`config.mk`:
```
export PLATFORM = asap7
export DESIGN_NAME = device_bus_router
export DESIGN_NICKNAME = d
export VERILOG_FILES = /design/src/rtl/device_bus_router.sv
export SDC_FILE = /design/constraint.sdc
export NUM_CORES = 1
export LEC_CHECK = 0
export BUFFER_PORTS_ARGS = -buffer_cell BUFx2_ASAP7_75t_R
export CAP_MARGIN = 20
export CELL_PAD_IN_SITES_DETAIL_PLACEMENT = 1
export CELL_PAD_IN_SITES_GLOBAL_PLACEMENT = 1
export CORE_UTILIZATION = 25
export CORNER = WC
export DETAILED_ROUTE_END_ITERATION = 8
export GPL_TIMING_DRIVEN = 0
export PLACE_DENSITY = 0.58
export SLEW_MARGIN = 10
export SYNTH_ARGS = -nofsm -noshare
export SYNTH_HDL_FRONTEND = slang
export SYNTH_SLANG_ARGS = --single-unit
export TNS_END_PERCENT = 20
```
`constraint.sdc`:
```
# times in ps, capacitances in fF
create_clock -name clk -period 488 [get_ports clk]
set_input_delay 24.4 -clock clk [delete_from_list [all_inputs] [get_ports clk]]
set_output_delay 24.4 -clock clk [all_outputs]
set_load 1 [all_outputs]
```
`src/rtl/device_bus_router.sv`:
```
// rtl/device_bus_router.sv - single-master, N-slave device bus router
// Decodes a core request against an ID table, strobes one slave, and returns its data or an error.
module device_bus_router #(
  parameter int                 XLEN    = 32,
  parameter int                 N_DEV   = 4,
  parameter logic [N_DEV*4-1:0] DEV_IDS = {4'h6, 4'h4, 4'h2, 4'h0},
  parameter logic [1:0]         REGION  = 2'b11,
  parameter int                 TIMEOUT = 255
) (
  input  logic                  clk,
  input  logic                  rst_n,
  input  logic                  S_DEVICE_strobe_i,
  input  logic [XLEN-1:0]       S_DEVICE_addr_i,
  input  logic                  S_DEVICE_rw_i,
  input  logic [XLEN/8-1:0]     S_DEVICE_byte_enable_i,
  input  logic [XLEN-1:0]       S_DEVICE_data_i,
  output logic                  S_DEVICE_data_ready_o,
  output logic [XLEN-1:0]       S_DEVICE_data_o,
  output logic                  S_DEVICE_error_o,
  output logic [N_DEV-1:0]      M_strobe_o,
  output logic [XLEN-1:0]       M_addr_o,
  output logic                  M_rw_o,
  output logic [XLEN/8-1:0]     M_byte_enable_o,
  output logic [XLEN-1:0]       M_data_o,
  input  logic [N_DEV-1:0]      M_data_ready_i,
  input  logic [N_DEV*XLEN-1:0] M_data_i,
  output logic [7:0]            err_count_o
);

  localparam int SW = (N_DEV > 1) ? $clog2(N_DEV) : 1;
  localparam int CW = $clog2(TIMEOUT + 1);
  // The WAIT counter holds (cycle number - 1), so the last chance is at TIMEOUT-1.
  localparam logic [CW-1:0] CNT_LAST = CW'(TIMEOUT - 1);

  typedef enum logic [1:0] {IDLE, ISSUE, WAIT, RESP} state_t;

  state_t              state, state_n;
  logic [SW-1:0]       sel, sel_n, hit_sel;
  logic                hit;
  logic [CW-1:0]       cnt, cnt_n;
  logic [XLEN-1:0]     m_addr, m_addr_n, m_data, m_data_n, rdata, rdata_n;
  logic                m_rw, m_rw_n;
  logic [XLEN/8-1:0]   m_be, m_be_n;
  logic [N_DEV-1:0]    strobe, strobe_n;
  logic                ready, ready_n, err, err_n;
  logic [7:0]          err_cnt, err_cnt_n;
  logic                sel_ready;
  logic [XLEN-1:0]     sel_data;

  function automatic logic [7:0] sat_inc(input logic [7:0] v);
    return (v == 8'hFF) ? v : v + 8'd1;
  endfunction

  // Scan from the top slot down so the lowest matching slot is the one kept.
  always_comb begin
    hit     = 1'b0;
    hit_sel = '0;
    for (int k = N_DEV - 1; k >= 0; k--) begin
      if (S_DEVICE_addr_i[31:30] == REGION && S_DEVICE_addr_i[27:24] == DEV_IDS[4*k +: 4]) begin
        hit     = 1'b1;
        hit_sel = SW'(k);
      end
    end
  end

  assign sel_ready = M_data_ready_i[sel];
  assign sel_data  = M_data_i[XLEN*sel +: XLEN];

  always_comb begin
    state_n   = state;
    sel_n     = sel;
    cnt_n     = cnt;
    m_addr_n  = m_addr;
    m_rw_n    = m_rw;
    m_be_n    = m_be;
    m_data_n  = m_data;
    rdata_n   = rdata;
    strobe_n  = '0;
    ready_n   = 1'b0;
    err_n     = 1'b0;
    err_cnt_n = err_cnt;
    case (state)
      IDLE: begin
        if (S_DEVICE_strobe_i) begin
          m_addr_n = S_DEVICE_addr_i;
          m_rw_n   = S_DEVICE_rw_i;
          m_be_n   = S_DEVICE_byte_enable_i;
          m_data_n = S_DEVICE_data_i;
          if (hit) begin
            sel_n    = hit_sel;
            strobe_n = N_DEV'(1) << hit_sel;
            state_n  = ISSUE;
          end else begin
            ready_n   = 1'b1;
            err_n     = 1'b1;
            rdata_n   = '0;
            err_cnt_n = sat_inc(err_cnt);
            state_n   = RESP;
          end
        end
      end
      ISSUE: begin
        cnt_n = CW'(1);
        if (sel_ready) begin
          ready_n = 1'b1;
          rdata_n = sel_data;
          state_n = RESP;
        end else if (TIMEOUT == 1) begin
          ready_n   = 1'b1;
          err_n     = 1'b1;
          rdata_n   = '0;
          err_cnt_n = sat_inc(err_cnt);
          state_n   = RESP;
        end else begin
          state_n = WAIT;
        end
      end
      WAIT: begin
        if (sel_ready) begin
          ready_n = 1'b1;
          rdata_n = sel_data;
          state_n = RESP;
        end else if (cnt == CNT_LAST) begin
          ready_n   = 1'b1;
          err_n     = 1'b1;
          rdata_n   = '0;
          err_cnt_n = sat_inc(err_cnt);
          state_n   = RESP;
        end else begin
          cnt_n = cnt + CW'(1);
        end
      end
      RESP: begin
        state_n = IDLE;
      end
      default: begin
        state_n = IDLE;
      end
    endcase
  end

  always_ff @(posedge clk) begin
    if (!rst_n) begin
      state   <= IDLE;
      sel     <= '0;
      cnt     <= '0;
      m_addr  <= '0;
      m_rw    <= 1'b0;
      m_be    <= '0;
      m_data  <= '0;
      rdata   <= '0;
      strobe  <= '0;
      ready   <= 1'b0;
      err     <= 1'b0;
      err_cnt <= '0;
    end else begin
      state   <= state_n;
      sel     <= sel_n;
      cnt     <= cnt_n;
      m_addr  <= m_addr_n;
      m_rw    <= m_rw_n;
      m_be    <= m_be_n;
      m_data  <= m_data_n;
      rdata   <= rdata_n;
      strobe  <= strobe_n;
      ready   <= ready_n;
      err     <= err_n;
      err_cnt <= err_cnt_n;
    end
  end

  assign S_DEVICE_data_ready_o = ready;
  assign S_DEVICE_error_o      = err;
  assign S_DEVICE_data_o       = rdata;
  assign M_strobe_o            = strobe;
  assign M_addr_o              = m_addr;
  assign M_rw_o                = m_rw;
  assign M_byte_enable_o       = m_be;
  assign M_data_o              = m_data;
  assign err_count_o           = err_cnt;

endmodule

```
==> results.tsv, run 1 <==
metric	value	unit
Seq pwr share	35.7	%
Setup-failing EPs final	0	
clock share of power	37.9	%
fin crit share	97.76	%
CP Capture Type	register	
area grow syn2layout	43.70	%
Max Cap Viol	0	
total power	0.7841	mW
Least-Margin Pin Slew	101.5	ps
Reg2Reg Setup Slack	11	ps
Tightest Hold Check Type	input pin to register	
Worst Reg-to-Reg Cells	8	
WS Path Type	register to register	
switching share of power	25.98	%
commonest non-fill, non-tap cell in the layout	BUFx2	
Max Buffers Root-to-Sink	2	
routed wl M3	1427	um
vias in the first global route	9402	
unrepaired setup endpoints after global routing	true	
Mapped Area	104.4	um^2
Rows	75	
Crit Reg-Reg Endpoint	S_DEVICE_data_o[9]$_SDFFE_PN0P_	
vias	9409	
fin nets	1632	
Place WS	-26.52	ps
setup tns final	0	ps
Placed Cells	1399	
CTS Buf Count	17	
net switching power	0.2037	mW
share of cells above drive strength 1	68.98	%
root buffer cell	BUFx4	
largest net degree at the start of global routing	17	
Die Area	503.2	um^2
combinational share of power	26.4	%
setup ws final	10.91	ps
io pins	319	
H-tree depth	4	
min cycle time layout	477.1	ps
global route overflow	0	
DRT antenna net count	0	
required time of the critical path	594	ps
Chip Width	22.43	um
max_slew headroom	68.27	%
Syn Nets	1136	
DRT Pass-1 Iters	4	
Worst Hold Endpoint	S_DEVICE_data_o[18]$_SDFFE_PN0P_	
crit start category	register	
hold path depth	5	
Core Util, Final	36.38	%
Lkg Pwr	2084	nW
area of the core	412.3	um^2
CP arrival	583	ps
Post-route DRC	0	
GRT Overall Usage	8.194	%
Syn Area/Cell	0.1120	um^2
Worst Hold Launch	M_data_i[50]	
Starting Density	25.32	%
port bufs	317	
Via-to-Cell Ratio	5.914	
final cell area excluding filler cells	150.0	um^2
clk sinks	127	
Routed M2 length	1442	um
first-pass GRT wire length	5157	um
Max Fclk	2096	MHz
sequential share of the synthesized area	35.48	%
Syn Inst Count	932	
fin cells	1591	
outcome	finished, final reports clean	
Worst VDD drop	1893	uV
R2R Path Start	sel[0]$_SDFFE_PN0P_	
Hold Slack	9.706	ps
TritonCTS clock tree	done	
Final Skew	11.86	ps
Placer Congestion	0.5682	
Cell variety after synth	36	
ANT cells	0	
Worst-path clk slew	24	ps
Placed Area	131.8	um^2
most frequent cells in the layout	607 x BUFx2, 133 x INVx1, 126 x DFFHQNx1	
cell-internal power	0.5783	mW
Syn. warnings	1	
Final Max Slew Viols	0	
Crit Path Max Fanout	10	
initial drt markers	134	
PwrDens	5229	nW/um^2
clock latency on the worst-skew pair	132	ps
die height	22.43	um
WL final	3416	um
Wirelength per Cell	2.147	um
Synth Register Bits	127	
HPWL after DPL	2636	um
M4 WL post-DR	442	um
final hold vios	0	
critical path, cell delays in order, from the launching register on:
cell      delay (ps)
DFFHQNx1         102
AND2x2            48
AO211x2           46
AO221x1           49
BUFx3             40
AND2x2            38
NAND2x1           40
BUFx3             56
AO21x1            33
timing repair:
action / in CTS / in global routing
setup buffers: 1 / 7
gates resized for setup: 3 / 5
hold endpoints to repair: 75 / 8
setup endpoints to repair: 33 / 37
hold buffers: 143 / 8
pin swaps: 0 / 4
gates cloned: 0 / 1
routing by layer:
layer | global-route usage (%) | vias up | part of all wire [%]
M1 | - | 3934 | -
M2 | 18.02 | 4856 | 42
M3 | 14.56 | 498 | 42
M4 | 5.715 | 121 | 13
M5 | 2.217 | 0 | 3.0
M6 | 0 | 0 | 0
M7 | 0 | - | 0
power groups by stage:
| stage | sequential, mW | clock (mW) | combinational, mW |
|---|---|---|---|
| floorplan | 0.287 | 0 | 0.130 |
| global placement | 0.288 | 0 | 0.190 |
| detailed placement | 0.288 | 0 | 0.190 |
| CTS | 0.280 | 0.303 | 0.207 |
| global route | 0.281 | 0.314 | 0.219 |
| finish | 0.280 | 0.297 | 0.207 |
registers in the layout, indices dropped and copies added (netlist names):
name,count
sel,2
M_strobe_o,4
err_count_o,8
M_data_o,32
S_DEVICE_data_o,32
S_DEVICE_error_o,1
cnt,8
S_DEVICE_data_ready_o,1
M_addr_o,32
M_byte_enable_o,4
M_rw_o,1
state,2
synth_stat cells, drive strengths merged:
cell type / number / area share [%]
OR3: 9 / 0.75
BUF: 141 / 10
XOR2: 1 / 0.15
AO211: 2 / 0.45
AO22: 2 / 0.25
AO32: 2 / 0.22
XNOR2: 1 / 0.15
AND3: 41 / 3.6
OR5: 1 / 0.11
AOI21: 1 / 0.11
DFFHQN: 127 / 35
OA211: 82 / 9.2
NOR3: 2 / 0.31
AND4: 4 / 0.41
OR2: 105 / 8.8
INV: 135 / 5.7
AO21: 98 / 8.2
OAI21: 6 / 0.67
OR4: 3 / 0.29
AND5: 3 / 0.34
AND2: 105 / 8.8
AOI211: 1 / 0.17
NOR2: 6 / 0.50
OA21: 42 / 4.1
AO221: 1 / 0.14
AOI221: 1 / 0.20
NAND2: 10 / 0.84
area by class of cell:
type,instances,area (um^2)
multi-input cells,529,50.87
flip-flops and latches,127,37.05
plain buffers,141,10.63
repair buffers,477,34.85
clock inverters,10,1.225
inverters,135,5.978
clock buffers,22,5.001
fillers,2741,262.3
well taps,150,4.374
worst max path at each step:
stage	from	depth (start not counted)	slack, ps	end
after global routing	sel[0]$_SDFFE_PN0P_	8	-8	S_DEVICE_data_o[9]$_SDFFE_PN0P_
after detailed placement	sel[1]$_SDFFE_PN0P_	8	-27	S_DEVICE_data_o[15]$_SDFFE_PN0P_
after global placement	sel[1]$_SDFFE_PN0P_	8	-29	S_DEVICE_data_o[15]$_SDFFE_PN0P_
after CTS	sel[0]$_SDFFE_PN0P_	8	0.7	S_DEVICE_data_o[21]$_SDFFE_PN0P_
after floorplan	cnt[5]$_SDFFE_PN0P_	8	36	err_count_o[0]$_SDFFE_PN0P_
final	sel[0]$_SDFFE_PN0P_	8	11	S_DEVICE_data_o[9]$_SDFFE_PN0P_
cell families (layout without fill, tap and decap cells):
kind of cell / count (synthesis) / after routing / share of synthesized area [%]
xor+xnor: 2 / 2 / 0.3073
compound gates: 238 / 238 / 23.69
flops: 127 / 127 / 35.48
buf+inv: 276 / 785 / 15.77
simple gates: 289 / 289 / 24.74
Power figures use the tool's default switching activity.
==> run 2: changes to the inputs <==
- CORE_UTILIZATION: 25 -> 37
- PLACE_DENSITY: 0.58 -> 0.8
==> results.tsv, run 2 (synthesized netlist as in run 1, its figures left out) <==
metric	value	unit
outcome	finished, final reports clean	
TritonCTS clock tree	done	
clock share of power	36.3	%
fin crit share	96.61	%
Worst VDD drop	2152	uV
Setup-failing EPs final	0	
Chip Width	18.79	um
fin cells	1529	
largest net degree at the start of global routing	17	
Starting Density	37.85	%
fin nets	1598	
Least-Margin Pin Slew	91.66	ps
Max Fclk	2121	MHz
net switching power	0.2016	mW
combinational share of power	26.8	%
clk sinks	127	
clock latency on the worst-skew pair	124	ps
Die Area	353.2	um^2
DRT antenna net count	0	
HPWL after DPL	2414	um
max_slew headroom	71.36	%
routed wl M3	1511	um
required time of the critical path	591	ps
Final Max Slew Viols	0	
Routed M2 length	1190	um
grt M4 use	6.965	%
GR peak layer	M2	
switching share of power	26.52	%
CP Capture Type	register	
io pins	319	
FILL cells	2213	
cell-internal power	0.5566	mW
min cycle time layout	471.5	ps
CTS Buf Count	17	
Post-route DRC	0	
Worst-path clk slew	23	ps
H-tree depth	4	
M3 Use GR	21.26	%
GRT Overall Usage	10.80	%
Max Buffers Root-to-Sink	2	
share of cells above drive strength 1	68.23	%
Max Cap Viol	0	
Lkg Pwr	2035	nW
vias in the first global route	9385	
commonest non-fill, non-tap cell in the layout	BUFx2	
PwrDens	5197	nW/um^2
Tightest Hold Check Type	input pin to register	
Final Skew	8.196	ps
Rows	61	
setup ws final	16.53	ps
Placer Congestion	0.5920	
WS Path Type	register to register	
WL final	3297	um
crit start category	register	
unrepaired setup endpoints after global routing	false	
Crit Path Max Fanout	10	
CP arrival	575	ps
area of the core	275.7	um^2
first-pass GRT wire length	4805	um
initial drt markers	132	
Placed Cells	1371	
ANT cells	0	
Seq pwr share	36.9	%
root buffer cell	BUFx4	
GR Layer Usage M2	22.10	%
area grow syn2layout	40.18	%
port bufs	317	
M4 WL post-DR	480	um
setup tns final	0	ps
Place WS	-6.521	ps
most frequent cells in the layout	576 x BUFx2, 133 x INVx1, 126 x DFFHQNx1	
vias	9397	
Wirelength per Cell	2.156	um
global route overflow	0	
DRT Pass-1 Iters	4	
final hold vios	0	
die height	18.79	um
Via-to-Cell Ratio	6.146	
[run 2: cell type report]
type | instances | area, um^2 | area share (%)
Buffer | 141 | 10.53 | 7.196
Tap cell | 122 | 3.558 | 2.432
Clock inverter | 12 | 1.560 | 1.066
Inverter | 135 | 5.978 | 4.086
Clock buffer | 20 | 4.447 | 3.040
Multi-Input combinational cell | 529 | 50.87 | 34.77
Sequential cell | 127 | 37.05 | 25.32
Timing Repair Buffer | 443 | 32.31 | 22.08
[run 2: power by group through the flow]
stage          Combinational [mW]  Sequential [mW]  Clock (mW)
2_1_floorplan               0.130            0.287           0
3_3_place_gp                0.186            0.288           0
3_5_place_dp                0.188            0.288           0
4_1_cts                     0.198            0.280       0.279
5_1_grt                     0.214            0.281       0.287
6_report                    0.204            0.281       0.276
[run 2: metrics by stage]
stage	utilization (%)	area (um^2)	total power [mW]	hold slack, ps
2_1_floorplan	-	104.4	0.4177	27.69
3_3_place_gp	47.53	131.0	0.4742	62.81
3_5_place_dp	47.53	131.0	0.4763	63.51
4_1_cts	51.96	143.2	0.7575	0.05512
5_1_grt	53.06	146.3	0.7822	-0.1550
6_report	53.06	146.3	0.7602	3.927
[run 2: path summary, 6_finish.rpt]
| kind | startpoint | to | slack, ps | depth (start not counted) |
|---|---|---|---|---|
| max | cnt[3]$_SDFFE_PN0P_ | err_count_o[0]$_SDFFE_PN0P_ | 17 | 8 |
| min | S_DEVICE_addr_i[25] | M_strobe_o[0]$_SDFF_PP0_ | 4 | 5 |
| max reg2reg | cnt[3]$_SDFFE_PN0P_ | err_count_o[0]$_SDFFE_PN0P_ | 17 | 8 |
| min reg2reg | err_count_o[7]$_SDFFE_PN0P_ | err_count_o[7]$_SDFFE_PN0P_ | 91 | 1 |
[run 2: worst max-delay path, cell delays in order, from the launching register on]
cell,delay (ps)
DFFHQNx1,94
OR4x1,70
OR5x1,80
AOI211x1,43
NOR2x1,36
BUFx6f,41
OAI21x1,19
OA211x2,41
BUFx2,25
[run 2: routing by layer]
| metal | up-vias | share of wire, % |
|---|---|---|
| M4 | 126 | 15 |
| M2 | 4806 | 36 |
| M5 | 2 | 3.4 |
| M1 | 3866 | - |
| M6 | 0 | 0.030 |
| M7 | - | 0 |
| M3 | 597 | 46 |
[run 2: timing repair]
action | 4_1_cts | 5_1_grt
hold buffers | 84 | 34
gates resized for setup | 1 | 3
setup buffers | 1 | 7
cloned | 0 | 0
endpoints found under the hold margin | 73 | 34
setup endpoints to repair | 32 | 35
==> run 3: changes to the inputs <==
- CORE_MARGIN: not set -> 0.75
- clock period: 488 -> 477 ps (I/O delays scaled with it)
==> results.tsv, run 3 (synthesized netlist as in run 1, its figures left out) <==
metric	value	unit
Worst VDD drop	2085	uV
slowest stage cell, crit path	DFFHQNx1	
outcome	finished, final reports clean	
setup tns final	0	ps
crit start category	register	
Max Fclk	2150	MHz
root buffer cell	BUFx4	
Least-Margin Pin Slew	92.93	ps
fin nets	1614	
Reg2Reg Setup Slack	12	ps
clock latency on the worst-skew pair	125	ps
Final Skew	7.616	ps
Crit Path Max Fanout	10	
HPWL after DPL	2333	um
vias in the first global route	9430	
WS Path Type	register to register	
CTS Buf Count	17	
Max Cap Viol	0	
Post-route DRC	0	
total power	0.8040	mW
most frequent cells in the layout	589 x BUFx2, 133 x INVx1, 126 x DFFHQNx1	
max_slew headroom	70.96	%
vias	9576	
Lkg Pwr	2072	nW
CP arrival	567	ps
area grow syn2layout	42.05	%
Final Max Slew Viols	0	
DRT Pass-1 Iters	4	
largest net degree at the start of global routing	17	
min cycle time layout	465.0	ps
die height	18.29	um
final hold vios	0	
commonest non-fill, non-tap cell in the layout	BUFx2	
routed wl M3	1552	um
required time of the critical path	578	ps
Setup-failing EPs final	0	
ANT cells	0	
PwrDens	5423	nW/um^2
TritonCTS clock tree	done	
Tightest Hold Check Type	input pin to register	
io pins	319	
final cell area excluding filler cells	148.2	um^2
fin crit share	97.49	%
port bufs	317	
setup ws final	11.99	ps
share of cells above drive strength 1	68.66	%
DRT antenna net count	0	
Via-to-Cell Ratio	6.198	
buffers and inverters on the worst path	3	
WL final	3310	um
Die Area	334.7	um^2
area of the core	275.7	um^2
Routed M2 length	1278	um
initial drt markers	168	
Placer Congestion	0.5853	
Rows	61	
M4 WL post-DR	378	um
first-pass GRT wire length	4928	um
Core Util, Final	53.77	%
CP max stage delay	97	ps
cell family with most CP delay	simple AND/OR/NAND/NOR gates	
CP Capture Type	register	
Max Buffers Root-to-Sink	2	
most frequent CP cell	BUFx3	
Starting Density	37.85	%
global route overflow	0	
Place WS	-21.81	ps
cells along the critical path	INVx1, AND4x1, AO221x1, BUFx3, AND3x4, BUFx3, AND3x1, AO21x1	
Worst-path clk slew	23	ps
Placed Area	131.0	um^2
Chip Width	18.29	um
clk sinks	127	
GRT Overall Usage	11.50	%
Wirelength per Cell	2.142	um
H-tree depth	4	
-- run 3: cell types whose count changed in the layout (fill, tap and decap cells not counted), sizes merged --
cell / previous run / this run
INV: 145 / 143
BUF: 604 / 622
-- run 3: final timing paths --
check / start / cells past startpoint / to
worst max register to register: cnt[4]$_SDFFE_PN0P_ / 8 / S_DEVICE_data_o[24]$_SDFFE_PN0P_
worst min register to register: err_count_o[7]$_SDFFE_PN0P_ / 1 / err_count_o[7]$_SDFFE_PN0P_
worst max-delay path: cnt[4]$_SDFFE_PN0P_ / 8 / S_DEVICE_data_o[24]$_SDFFE_PN0P_
worst min-delay path: S_DEVICE_data_i[8] / 4 / M_data_o[8]$_SDFFE_PN0P_
-- run 3: stage by stage --
stage,cells,hold WS (ps)
6_report,1545,4.882
5_1_grt,1545,-0.1557
2_1_floorplan,932,27.14
4_1_cts,1506,0.09885
3_5_place_dp,1371,63.22
3_3_place_gp,1371,63.16
-- run 3: repair_timing --
action | in CTS | in global routing
hold endpoints to repair | 72 | 27
gates cloned | 0 | 1
setup buffers | 2 | 11
pin swaps | 2 | 4
endpoints found under the setup margin | 36 | 35
gates resized for setup | 4 | 7
hold buffers | 101 | 27
-- run 3: worst min-delay path: cells and delay by family --
family	cells	cell delay (ps)
buf+inv	3	80
compound gates	1	46
-- run 3: area by class of cell --
class                           count  area, um^2
Buffer                            141       10.75
Clock buffer                       22       5.088
Clock inverter                     10       1.429
Fill cell                        2196       127.5
Inverter                          135       5.978
Multi-Input combinational cell    529       50.93
Sequential cell                   127       37.05
Tap cell                          122       3.558
Timing Repair Buffer              459       33.48
-- run 3: routing by layer --
layer | part of all wire [%] | global-route usage [%]
M2 | 39 | 24.68
M3 | 47 | 22.70
M4 | 11 | 6.025
M5 | 3.1 | 2.948
M6 | 0 | 0
M7 | 0 | 0
-- run 3: power by group --
part | internal [mW] | total [mW] | switching [mW]
logic | 0.126 | 0.213 | 0.0855
registers | 0.279 | 0.287 | 0.00718
clock network | 0.189 | 0.304 | 0.115
